### config.mk
export PLATFORM = ihp-sg13g2
export DESIGN_NAME = img_mem_arbiter
export DESIGN_NICKNAME = d
export VERILOG_FILES = /design/src/rtl/img_arb_pkg.sv /design/src/rtl/img_arb_tag_pipe.sv /design/src/rtl/img_mem_arbiter.sv
export SDC_FILE = /design/constraint.sdc
export NUM_CORES = 1
export LEC_CHECK = 0
export BUFFER_PORTS_ARGS = -buffer_cell sg13g2_buf_2
export CAP_MARGIN = 20
export CORE_ASPECT_RATIO = 0.8
export CORE_MARGIN = 22
export CORE_UTILIZATION = 51
export DETAILED_ROUTE_END_ITERATION = 8
export GPL_ROUTABILITY_DRIVEN = 0
export PLACE_DENSITY = 0.89
export RECOVER_POWER = 100
export REMOVE_ABC_BUFFERS = 1
export SLEW_MARGIN = 20
export SYNTH_ARGS = -nofsm -noshare
export SYNTH_HDL_FRONTEND = slang
export SYNTH_SLANG_ARGS = --single-unit
### constraint.sdc
create_clock -name clk -period 1.13 [get_ports clk]
set_input_delay 0.226 -clock clk [delete_from_list [all_inputs] [get_ports clk]]
set_output_delay 0.226 -clock clk [all_outputs]
set_load 0.02 [all_outputs]
### src/rtl/img_arb_pkg.sv
// Shared types and constants for the image RAM arbiter: owner encoding,
// return-tag layout and address/pixel widths.
package img_arb_pkg;

  localparam int IMG_ADDR_W = 15;
  localparam int PIX_W      = 8;

  typedef enum logic [1:0] {
    IDLE   = 2'd0,
    VGA_RD = 2'd1,
    AES_RD = 2'd2,
    AES_WR = 2'd3
  } owner_e;

  typedef struct packed {
    owner_e owner;
    logic   oor;
  } tag_t;

  localparam int   TAG_W    = $bits(tag_t);
  localparam tag_t TAG_NONE = '{owner: IDLE, oor: 1'b0};

endpackage

### src/rtl/img_arb_tag_pipe.sv
// Read-return path: delays the issue tag by MEM_LAT cycles so it lines up
// with mem_rdata, then registers the data into the owning requester's port.
module img_arb_tag_pipe
  import img_arb_pkg::*;
#(
  parameter int MEM_LAT = 1
) (
  input  logic             clk,
  input  logic             rst_n,
  input  logic [TAG_W-1:0] tag_in,
  input  logic [PIX_W-1:0] mem_rdata,
  output logic [PIX_W-1:0] vga_data,
  output logic             vga_valid,
  output logic [PIX_W-1:0] aes_rdata,
  output logic             aes_rvalid
);

  tag_t             pipe_q [MEM_LAT];
  tag_t             pipe_d [MEM_LAT];
  tag_t             exit_tag;
  logic [PIX_W-1:0] ret_data;
  logic [PIX_W-1:0] vga_data_q, vga_data_d;
  logic [PIX_W-1:0] aes_rdata_q, aes_rdata_d;
  logic             vga_valid_q, vga_valid_d;
  logic             aes_rvalid_q, aes_rvalid_d;

  always_comb begin
    pipe_d[0] = tag_t'(tag_in);
    for (int i = 1; i < MEM_LAT; i++) begin
      pipe_d[i] = pipe_q[i-1];
    end
  end

  // Out-of-range reads were issued at address 0; their data is masked here.
  assign exit_tag = pipe_q[MEM_LAT-1];
  assign ret_data = exit_tag.oor ? '0 : mem_rdata;

  always_comb begin
    vga_valid_d  = (exit_tag.owner == VGA_RD);
    aes_rvalid_d = (exit_tag.owner == AES_RD);
    vga_data_d   = vga_valid_d  ? ret_data : vga_data_q;
    aes_rdata_d  = aes_rvalid_d ? ret_data : aes_rdata_q;
  end

  always_ff @(posedge clk) begin
    if (!rst_n) begin
      for (int i = 0; i < MEM_LAT; i++) begin
        pipe_q[i] <= TAG_NONE;
      end
      vga_data_q   <= '0;
      aes_rdata_q  <= '0;
      vga_valid_q  <= 1'b0;
      aes_rvalid_q <= 1'b0;
    end else begin
      for (int i = 0; i < MEM_LAT; i++) begin
        pipe_q[i] <= pipe_d[i];
      end
      vga_data_q   <= vga_data_d;
      aes_rdata_q  <= aes_rdata_d;
      vga_valid_q  <= vga_valid_d;
      aes_rvalid_q <= aes_rvalid_d;
    end
  end

  assign vga_data   = vga_data_q;
  assign vga_valid  = vga_valid_q;
  assign aes_rdata  = aes_rdata_q;
  assign aes_rvalid = aes_rvalid_q;

endmodule

### src/rtl/img_mem_arbiter.sv
// Single-port image RAM arbiter: VGA reads have absolute priority, AES reads/writes
// fill the gaps. Define IMG_ARB_STATS_EN to add per-frame access counters.
module img_mem_arbiter
  import img_arb_pkg::*;
#(
  parameter int IMG_WIDTH  = 175,
  parameter int IMG_HEIGHT = 175,
  parameter int IMG_PIXELS = IMG_WIDTH * IMG_HEIGHT,
  parameter int MEM_LAT    = 1,
  parameter int MAX_WAIT   = 64
) (
  input  logic                  clk,
  input  logic                  rst_n,
  input  logic                  vga_req,
  input  logic [IMG_ADDR_W-1:0] vga_addr,
  output logic [PIX_W-1:0]      vga_data,
  output logic                  vga_valid,
  input  logic                  aes_req,
  input  logic                  aes_we,
  input  logic [IMG_ADDR_W-1:0] aes_addr,
  input  logic [PIX_W-1:0]      aes_wdata,
  output logic                  aes_gnt,
  output logic [PIX_W-1:0]      aes_rdata,
  output logic                  aes_rvalid,
  output logic                  aes_starve,
  input  logic                  stat_clr,
  output logic [IMG_ADDR_W-1:0] mem_addr,
  output logic                  mem_we,
  output logic [PIX_W-1:0]      mem_wdata,
  input  logic [PIX_W-1:0]      mem_rdata
`ifdef IMG_ARB_STATS_EN
  ,
  input  logic                  frame_start,
  output logic [15:0]           vga_cnt,
  output logic [15:0]           aes_rd_cnt,
  output logic [15:0]           aes_wr_cnt,
  output logic [15:0]           drop_cnt
`endif
);

  localparam logic [IMG_ADDR_W-1:0] ADDR_LIMIT = IMG_ADDR_W'(IMG_PIXELS);
  localparam logic [7:0]            WAIT_MAX   = 8'(MAX_WAIT);

  owner_e                state_q, state_d;
  logic [IMG_ADDR_W-1:0] mem_addr_q, mem_addr_d;
  logic                  mem_we_q, mem_we_d;
  logic [PIX_W-1:0]      mem_wdata_q, mem_wdata_d;
  logic                  oor_q, oor_d;
  logic [7:0]            wait_cnt_q, wait_cnt_d;
  logic                  starve_q, starve_d;
  logic                  vga_oor, aes_oor;
  tag_t                  issue_tag;

  assign vga_oor = (vga_addr >= ADDR_LIMIT);
  assign aes_oor = (aes_addr >= ADDR_LIMIT);
  assign aes_gnt = rst_n & aes_req & ~vga_req;

  always_ff @(posedge clk) begin
    if (!rst_n) begin
      state_q     <= IDLE;
      mem_addr_q  <= '0;
      mem_we_q    <= 1'b0;
      mem_wdata_q <= '0;
      oor_q       <= 1'b0;
      wait_cnt_q  <= '0;
      starve_q    <= 1'b0;
    end else begin
      state_q     <= state_d;
      mem_addr_q  <= mem_addr_d;
      mem_we_q    <= mem_we_d;
      mem_wdata_q <= mem_wdata_d;
      oor_q       <= oor_d;
      wait_cnt_q  <= wait_cnt_d;
      starve_q    <= starve_d;
    end
  end

  // The next owner depends only on this cycle's requests, never on the current state.
  always_comb begin
    state_d = IDLE;
    if (vga_req) begin
      state_d = VGA_RD;
    end else if (aes_gnt) begin
      state_d = aes_we ? AES_WR : AES_RD;
    end
  end

  always_comb begin
    mem_addr_d  = '0;
    mem_we_d    = 1'b0;
    mem_wdata_d = mem_wdata_q;
    oor_d       = 1'b0;
    unique case (state_d)
      VGA_RD: begin
        oor_d      = vga_oor;
        mem_addr_d = vga_oor ? '0 : vga_addr;
      end
      AES_RD: begin
        oor_d      = aes_oor;
        mem_addr_d = aes_oor ? '0 : aes_addr;
      end
      AES_WR: begin
        oor_d       = aes_oor;
        mem_addr_d  = aes_oor ? '0 : aes_addr;
        mem_we_d    = ~aes_oor;
        mem_wdata_d = aes_wdata;
      end
      default: ;
    endcase
  end

  // Clear beats a coincident set so software never misses a clear.
  always_comb begin
    wait_cnt_d = wait_cnt_q;
    starve_d   = starve_q;
    if (stat_clr || !aes_req || aes_gnt) begin
      wait_cnt_d = '0;
    end else if (wait_cnt_q != WAIT_MAX) begin
      wait_cnt_d = wait_cnt_q + 8'd1;
    end
    if (stat_clr) begin
      starve_d = 1'b0;
    end else if (wait_cnt_d == WAIT_MAX) begin
      starve_d = 1'b1;
    end
  end

  always_comb begin
    issue_tag.owner = (state_q == AES_WR) ? IDLE : state_q;
    issue_tag.oor   = oor_q;
  end

  img_arb_tag_pipe #(
    .MEM_LAT (MEM_LAT)
  ) u_tag_pipe (
    .clk        (clk),
    .rst_n      (rst_n),
    .tag_in     (issue_tag),
    .mem_rdata  (mem_rdata),
    .vga_data   (vga_data),
    .vga_valid  (vga_valid),
    .aes_rdata  (aes_rdata),
    .aes_rvalid (aes_rvalid)
  );

  assign mem_addr   = mem_addr_q;
  assign mem_we     = mem_we_q;
  assign mem_wdata  = mem_wdata_q;
  assign aes_starve = starve_q;

`ifdef IMG_ARB_STATS_EN
  function automatic logic [15:0] sat_inc(input logic [15:0] v, input logic en);
    return (en && v != 16'hFFFF) ? v + 16'd1 : v;
  endfunction

  logic [3:0][15:0] cnt_q, cnt_d;
  logic [3:0][15:0] out_q, out_d;
  logic [3:0]       hit;

  assign hit = {(state_d != IDLE) & oor_d, state_d == AES_WR, state_d == AES_RD,
                state_d == VGA_RD};

  // An access landing on frame_start belongs to the frame that is starting.
  always_comb begin
    for (int i = 0; i < 4; i++) begin
      cnt_d[i] = sat_inc(frame_start ? 16'd0 : cnt_q[i], hit[i]);
      out_d[i] = frame_start ? cnt_q[i] : out_q[i];
    end
  end

  always_ff @(posedge clk) begin
    if (!rst_n) begin
      cnt_q <= '0;
      out_q <= '0;
    end else begin
      cnt_q <= cnt_d;
      out_q <= out_d;
    end
  end

  assign vga_cnt    = out_q[0];
  assign aes_rd_cnt = out_q[1];
  assign aes_wr_cnt = out_q[2];
  assign drop_cnt   = out_q[3];
`endif

endmodule

==> results.tsv, run 1 <==
metric	value	unit
start_kind	register	
min-delay-start	aes_wdata[1]	
hold-path-cell-count	3	
num_rows	22	
drtAntennaViolNets	0	
cp.arrival	1.25	ns
rrSetupSlack	0.07	ns
cp_max_fo	4	
first_global_vias	2346	
drv_fanout	1	
cell_internal_pwr	3.99	mW
start_util	52.7	%
final-hold-violation-count	0	
status	complete, but fails checks	
worst-r2r-cell-count	5	
cts_made_buffers	17	
clock_skew	0.00275	ns
p_comb_share	5.8	%
fin_ws	0.0748	ns
antenna_cells	0	
holdBufCountCts	0	
setup_tns	0	ns
io_buffer_count	95	
ios	96	
avgViaCountPerCell	5.00	
post-dp-hpwl	8300	um
final_util	71.6	%
netlist_area	0.00469	mm2
synth_flop_cell	dfrbpq_1	
hp-class	primary input to register	
fmax	948	MHz
route.metal3.wl	4280	um
cts_tree	done	
grt_pass1_wl	15400	um
post_cts_resized	0	
pre_cts_ws	-0.0262	ns
switchingPower	0.742	mW
die_h	130	um
hold_end	mem_wdata[1]	
p_seq_share	59.5	%
violations	fanout limit	
cts_setup_buffers	0	
synth_area_leaders	dfrbpq_1 60%, nor2_1 7.0%, a21oi_1 5.2%	
clock-sinks	57	
netlist.area_leader.share	59.5	%
drive_gt1_share	14.5	%
synthCells	273	
clk_latency	0.32	ns
p_leak	190	nW
p_total	4.74	mW
gr-total-overflow	0	
synth_cell_types	29	
post-synth-top-area-cell	dfrbpq_1	
post-route-min-period	1.06	ns
path_class	register to register	
clock_path_buffers	2	
first_pass_iters	4	
slew_headroom	92.3	%
tapCellCount	0	
fin_crit_sh	93.4	%
yosysWarnings	1	
grt_setup_unrepaired	false	
clk_pin_slew	0.03	ns
dr.first_iter.drc_count	111	
worstMarginPinSlew	0.193	ns
vias	2313	
synth_seq_cells	57	
clock-root-buffer	buf_4	
wirelength	9970	um
final_common_cell	buf_1	
seq_area	0.00279	mm2
layout_common_cells	74 x buf_1, 57 x dfrbpq_1, 57 x tiehi, 49 x buf_2, 45 x nor2_1	
swShare	15.7	%
r2r-start	wait_cnt_q[2]	
drv_slew	0	
drv_cap	0	
area_growth	35.8	%
worst_r2r_endpoint	aes_starve	
grt_use_total	7.08	%
core_area	0.00890	mm2
fin_nets	510	
top_layer_used	Metal4	
yosysSeqAreaShare	59.5	%
die_w	151	um
vdd_ir_drop_max	13.7	mV
avgSynthCellArea	17.2	um2
grt_start_max_net_pins	17	
required	1.33	ns
htree_levels	4	
antenna_found_initial	0	
wl_metal4	276	um
die_area	0.0196	mm2
setup_violations	0	
clockPowerShare	34.6	%
end_kind	register	
fill_cells	436	
multi_input_area	0.00163	mm2
drc_errors	0	
wl_metal2	5410	um
wl_per_cell	21.5	um
power_density	743	mW/mm2
-- synth_stat cells, drive strengths merged, types with 3 or more instances --
master	n
nand2b	19
nor2	45
inv	21
nand2	12
o21ai	20
xnor2	4
xor2	3
nand3	16
and2	8
nor3	6
a21oi	27
dfrbpq	57
and3	4
nand4	3
nand3b	3
buf	14
-- routing by layer --
metal | track usage (%) | up-vias
Metal1 | - | 1260
Metal3 | 10.8 | 60
Metal2 | 18.4 | 993
Metal5 | 0 | -
Metal4 | 0 | 0
-- cell families (layout without fill, tap and decap cells) --
family          after synthesis  count (layout)  share of synthesized area (%)
buf+inv                      35             169                           5.38
compound gates               50              50                           9.94
flops                        57              57                           59.5
other cells                   1              57                          0.155
simple gates                123             123                           22.9
xor+xnor                      7               7                           2.17
-- layout make-up --
class	count	share of cell area (%)
sequential	57	43.8
multi-input combinational	180	25.5
timing repair buffer	124	15.6
tie	57	6.49
clock buffer	17	6.15
inverter	21	1.79
clock inverter	7	0.598
-- how the worst max path moves through the flow --
| stage | endpoint | startpoint | slack (ns) | depth (start not counted) |
|---|---|---|---|---|
| after floorplan | mem_addr[0] | vga_addr[2] | -0.03 | 5 |
| after global placement | mem_addr[7] | vga_addr[2] | 0.02 | 7 |
| after detailed placement | mem_addr[10] | vga_addr[2] | -0.03 | 7 |
| after CTS | aes_starve | wait_cnt_q[2] | 0.09 | 5 |
| after global routing | aes_starve | wait_cnt_q[2] | 0.02 | 5 |
| final | aes_starve | wait_cnt_q[2] | 0.07 | 5 |
-- worst max-delay path: stages (launching register included) --
cell and delay [ns]:
dfrbpq_1 0.22, and4_1 0.19, and3_1 0.15, xnor2_1 0.08, or4_1 0.19, o21ai_1 0.08
-- power by group through the flow --
stage | Sequential [mW] | Clock (mW) | Combinational (mW)
5_1_grt | 2.82 | 1.76 | 0.308
3_5_place_dp | 2.84 | 0 | 0.287
3_3_place_gp | 2.84 | 0 | 0.280
2_1_floorplan | 2.87 | 0 | 0.0997
6_report | 2.82 | 1.64 | 0.277
4_1_cts | 2.82 | 1.67 | 0.289
-- sequential cells by signal, indices dropped and copies added, names as in the netlist --
name,cells
oor_q,1
u_tag_pipe.pipe_q,3
u_tag_pipe.aes_rdata,8
mem_wdata,8
u_tag_pipe.aes_rvalid,1
mem_addr,15
u_tag_pipe.vga_valid,1
wait_cnt_q,8
aes_starve,1
mem_we,1
u_tag_pipe.vga_data,8
state_q,2
-- metrics by stage --
stage / hold slack, ns / instance area (um2) / instances
4_1_cts: 0.0634 / 6480 / 463
5_1_grt: 0.0431 / 6370 / 463
6_report: 0.0713 / 6370 / 463
2_1_floorplan: 0.232 / 4960 / 315
3_3_place_gp: 0.236 / 6050 / 439
3_5_place_dp: 0.239 / 6050 / 439
No activity file was read; power rests on OpenSTA's default activity.
==> run 2: changes to the inputs <==
MAX_ROUTING_LAYER = Metal4   (was not set)
==> results.tsv, run 2 (synthesis gave the netlist of run 1 again) <==
metric	value	unit
final-hold-violation-count	0	
first_global_vias	2360	
io_buffer_count	95	
end_kind	register	
fmax	948	MHz
holdBufCountCts	0	
cts_tree	done	
cp_max_fo	4	
wl_metal2	5350	um
drtAntennaViolNets	0	
drive_gt1_share	14.3	%
dpl.cell_count	439	
drv_cap	0	
max_stage_delay	0.22	ns
clock_path_buffers	2	
start_kind	register	
start_util	52.7	%
post-dp-hpwl	8300	um
clock-sinks	57	
hp-class	primary input to register	
largest_reg_flops	15	
stdcell_count	463	
hold_ws	0.0749	ns
fill_cells	437	
dr.first_iter.drc_count	105	
worstMarginPinSlew	0.198	ns
setup_tns	0	ns
slew_headroom	92.1	%
post-route-min-period	1.05	ns
worst-r2r-cell-count	5	
first_pass_iters	4	
clk_pin_slew	0.03	ns
grt_start_max_net_pins	17	
drv_fanout	1	
r2r-start	wait_cnt_q[2]	
die_w	151	um
wl_per_cell	21.5	um
cp.depth	5	
num_rows	22	
core_area	0.00890	mm2
vdd_ir_drop_max	13.7	mV
area_growth	35.8	%
vias	2285	
die_area	0.0196	mm2
setup_violations	0	
grt_setup_unrepaired	false	
path_delay_family	simple AND/OR/NAND/NOR gates	
htree_levels	4	
post_cts_resized	0	
clock_skew	0.00357	ns
required	1.33	ns
startpoint	wait_cnt_q[2]	
path_class	register to register	
tapCellCount	0	
fin_area	0.00637	mm2
wl_metal4	305	um
fin_crit_sh	93.3	%
fin_nets	510	
p_leak	190	nW
clock-root-buffer	buf_4	
final_common_cell	buf_1	
die_h	130	um
drc_errors	0	
rrSetupSlack	0.08	ns
worst_r2r_endpoint	aes_starve	
grt_use_total	9.86	%
clk_latency	0.32	ns
drv_slew	0	
power_density	743	mW/mm2
status	complete, but fails checks	
grt_pass1_wl	15500	um
cp.arrival	1.25	ns
wirelength	9940	um
route.metal3.wl	4280	um
layout_common_cells	75 x buf_1, 57 x dfrbpq_1, 57 x tiehi, 48 x buf_2, 45 x nor2_1	
cp_cell_sequence	and4_1 > and3_1 > xnor2_1 > or4_1 > o21ai_1	
antenna_found_initial	0	
pre_cts_ws	-0.0262	ns
endpoint	aes_starve	
hold-path-cell-count	3	
avgViaCountPerCell	4.94	
cp_slowest_cell	dfrbpq_1	
violations	fanout limit	
cts_setup_buffers	0	
fin_ws	0.0753	ns
cts_made_buffers	17	
path_buf_inv	0	
ios	96	
antenna_cells	0	
placed_area	0.00605	mm2
gr-total-overflow	0	
## run 2: cell types whose count changed in the layout (fill, tap and decap cells not counted)
cell / before / now
buf_1: 74 / 75
buf_2: 49 / 48
## run 2: routing by layer
layer,share of wire (%),up-vias,track usage (%)
Metal4,3.1,0,0
Metal1,-,1260,-
Metal5,0,-,-
Metal3,43,54,11.1
Metal2,54,971,18.1
## run 2: where the power goes
group	switching [mW]	internal, mW
Combinational	0.168	0.107
Sequential	0.0128	2.81
Clock	0.556	1.08
Total	0.737	3.99
## run 2: how the worst min path moves through the flow
stage | from | endpoint
2_1_floorplan | state_q[0] | u_tag_pipe.pipe_q[0][2]
3_3_place_gp | state_q[0] | u_tag_pipe.pipe_q[0][2]
3_5_place_dp | state_q[0] | u_tag_pipe.pipe_q[0][2]
4_1_cts | vga_addr[13] | mem_addr[13]
5_1_grt | vga_addr[13] | mem_addr[13]
6_report | aes_wdata[1] | mem_wdata[1]
## run 2: final cells by class
cell class,count,area [um2],area share (%)
multi-input cells,180,1630,25.5
clock inverters,7,38.1,0.598
flip-flops and latches,57,2790,43.8
clock buffers,17,392,6.15
inverters,21,114,1.79
repair buffers,124,994,15.6
tie cells,57,414,6.49
## run 2: per-stage QoR
stage               utilization [%]  total power, mW
floorplan                         -             2.97
global placement               67.9             3.12
detailed placement             67.9             3.13
CTS                            72.7             4.78
global route                   71.6             4.89
finish                         71.6             4.73
## run 2: worst min-delay path, cell delays in order
cell and delay (ns):
buf_2 0.06, nand2_1 0.03, a21oi_1 0.05
==> run 3: changes to the inputs <==
ABC_AREA = 1   (was not set)
CORE_UTILIZATION = 52   (was 51)
==> results.tsv, run 3 <==
metric	value	unit
status	complete, but fails checks	
violations	fanout limit	
power_density	703	mW/mm2
route.metal3.wl	4740	um
start_util	52.9	%
ios	96	
hp-class	primary input to register	
clock-sinks	57	
clock-root-buffer	buf_4	
cts_tree	done	
p_leak	202	nW
min-delay-start	vga_req	
die_area	0.0204	mm2
rrSetupSlack	0.09	ns
fmax	959	MHz
avgViaCountPerCell	4.80	
synth_most_common_cell	nand2_1	
placed_area	0.00639	mm2
fin_area	0.00687	mm2
cp.arrival	1.24	ns
first_global_vias	2689	
clock_skew	0.00192	ns
tapCellCount	0	
netlist.area_leader.share	55.2	%
antenna_found_initial	0	
path_class	register to register	
synth_cell_types	24	
setup_violations	0	
vias	2556	
vdd_ir_drop_max	8.49	mV
core_area	0.00956	mm2
final_common_cell	buf_2	
synth_commonest_cells	63 x nand2_1, 59 x inv_1, 57 x dfrbpq_1, 45 x a21oi_1, 27 x o21ai_1	
swShare	16.6	%
final-hold-violation-count	0	
cell_internal_pwr	4.03	mW
die_h	132	um
wl_metal4	237	um
clk_latency	0.32	ns
wl_per_cell	20.1	um
drc_errors	0	
clock_path_buffers	2	
pre_cts_ws	0.00866	ns
yosysWarnings	1	
synthCells	340	
grt_pass1_wl	16800	um
p_seq_share	58.5	%
die_w	154	um
layout_common_cells	99 x buf_2, 66 x inv_1, 63 x nand2_1, 57 x tiehi, 54 x dfrbpq_1	
clockPowerShare	34.4	%
gr-total-overflow	0	
p_comb_share	7.1	%
synth_area_leaders	dfrbpq_1 55%, nand2_1 9.0%, a21oi_1 8.1%	
r2r-start	wait_cnt_q[0]	
antenna_cells	0	
htree_levels	4	
post-dp-hpwl	8810	um
first_pass_iters	4	
largest_reg_flops	15	
wirelength	10700	um
post-route-min-period	1.04	ns
end_kind	register	
post-synth-top-area-cell	dfrbpq_1	
grt_use_total	10.3	%
worstMarginPinSlew	0.201	ns
fin_crit_sh	92.2	%
fill_cells	477	
hold-path-cell-count	2	
io_buffer_count	95	
avgSynthCellArea	14.9	um2
netlist_area	0.00505	mm2
cts_made_buffers	17	
cp_max_fo	4	
yosysSeqAreaShare	55.2	%
worst_r2r_endpoint	aes_starve	
fin_nets	580	
num_rows	23	
fin_ws	0.0877	ns
drv_fanout	1	
slew_headroom	92.0	%
synth_flop_cell	dfrbpq_1	
drv_cap	0	
synth_seq_cells	57	
grt_start_max_net_pins	17	
area_growth	36.0	%
hold_end	state_q[1]	
wl_metal2	5760	um
switchingPower	0.801	mW
drtAntennaViolNets	0	
clk_pin_slew	0.03	ns
drive_gt1_share	24.0	%
start_kind	register	
dr.first_iter.drc_count	124	
drv_slew	0	
worst-r2r-cell-count	9	
required	1.33	ns
[run 3: cell families (layout without fill, tap and decap cells)]
logic type             Yosys count  in the layout  synth area share (%)
XOR/XNOR                         3              3                 0.861
buffers and inverters           73            210                  9.01
flip-flops                      57             57                  55.2
other                            1             57                 0.144
AND/OR/NAND/NOR                134            134                  21.8
AO/OA/AOI/OAI                   72             72                  12.9
[run 3: critical path, cell delays in order, from the launching register on]
cell and delay [ns]:
dfrbpq_2 0.19, nand2_2 0.07, nor3_2 0.14, nand3_1 0.11, buf_4 0.10, nand2_1 0.04, nand2_2 0.05, nor2_1 0.06
nand3_1 0.08, a21oi_1 0.08
[run 3: layout make-up]
class                           count  area (um2)  share of cell area [%]
Tie cell                           57         414                    6.02
Sequential cell                    57        2800                    40.7
Clock buffer                       17         392                    5.70
Timing Repair Buffer              127        1110                    16.1
Multi-Input combinational cell    209        1800                    26.2
Clock inverter                      7        38.1                   0.554
Inverter                           59         321                    4.67
[run 3: worst max-delay path by stage]
stage,cells past startpoint,slack [ns],startpoint,end
6_report,9,0.09,wait_cnt_q[0],aes_starve
3_5_place_dp,9,0.009,aes_addr[1],mem_addr[2]
4_1_cts,6,0.05,wait_cnt_q[0],wait_cnt_q[7]
2_1_floorplan,6,0.09,vga_addr[7],mem_addr[0]
5_1_grt,9,-0.0004,wait_cnt_q[2],aes_starve
3_3_place_gp,11,0.05,vga_addr[4],mem_addr[9]
[run 3: metal layers]
metal,track usage (%),vias up,share of wire [%]
Metal4,0,0,2.2
Metal2,18.2,1084,54
Metal3,12.0,41,44
Metal5,-,-,0
Metal1,-,1431,-
[run 3: stage by stage]
| stage | TNS, ns | hold WS [ns] | std cells | util (%) | power (mW) |
|---|---|---|---|---|---|
| floorplan | 0 | 0.239 | 382 | - | 3.02 |
| global placement | 0 | 0.249 | 504 | 66.9 | 3.18 |
| detailed placement | 0 | 0.247 | 504 | 66.9 | 3.19 |
| CTS | 0 | 0.0674 | 528 | 71.4 | 4.87 |
| global route | -0.000391 | 0.0533 | 533 | 71.9 | 4.99 |
| finish | 0 | 0.0704 | 533 | 71.9 | 4.83 |
[run 3: repair_timing]
action	4_1_cts	5_1_grt
hold buffers	0	0
resized for setup	0	7
setup buffers	0	5
setup endpoints to repair	0	2
[run 3: power by group through the flow]
| stage | registers (mW) | clock network [mW] | logic (mW) |
|---|---|---|---|
| floorplan | 2.88 | 0 | 0.132 |
| global placement | 2.85 | 0 | 0.327 |
| detailed placement | 2.85 | 0 | 0.338 |
| CTS | 2.83 | 1.70 | 0.339 |
| global route | 2.83 | 1.78 | 0.382 |
| finish | 2.83 | 1.66 | 0.342 |
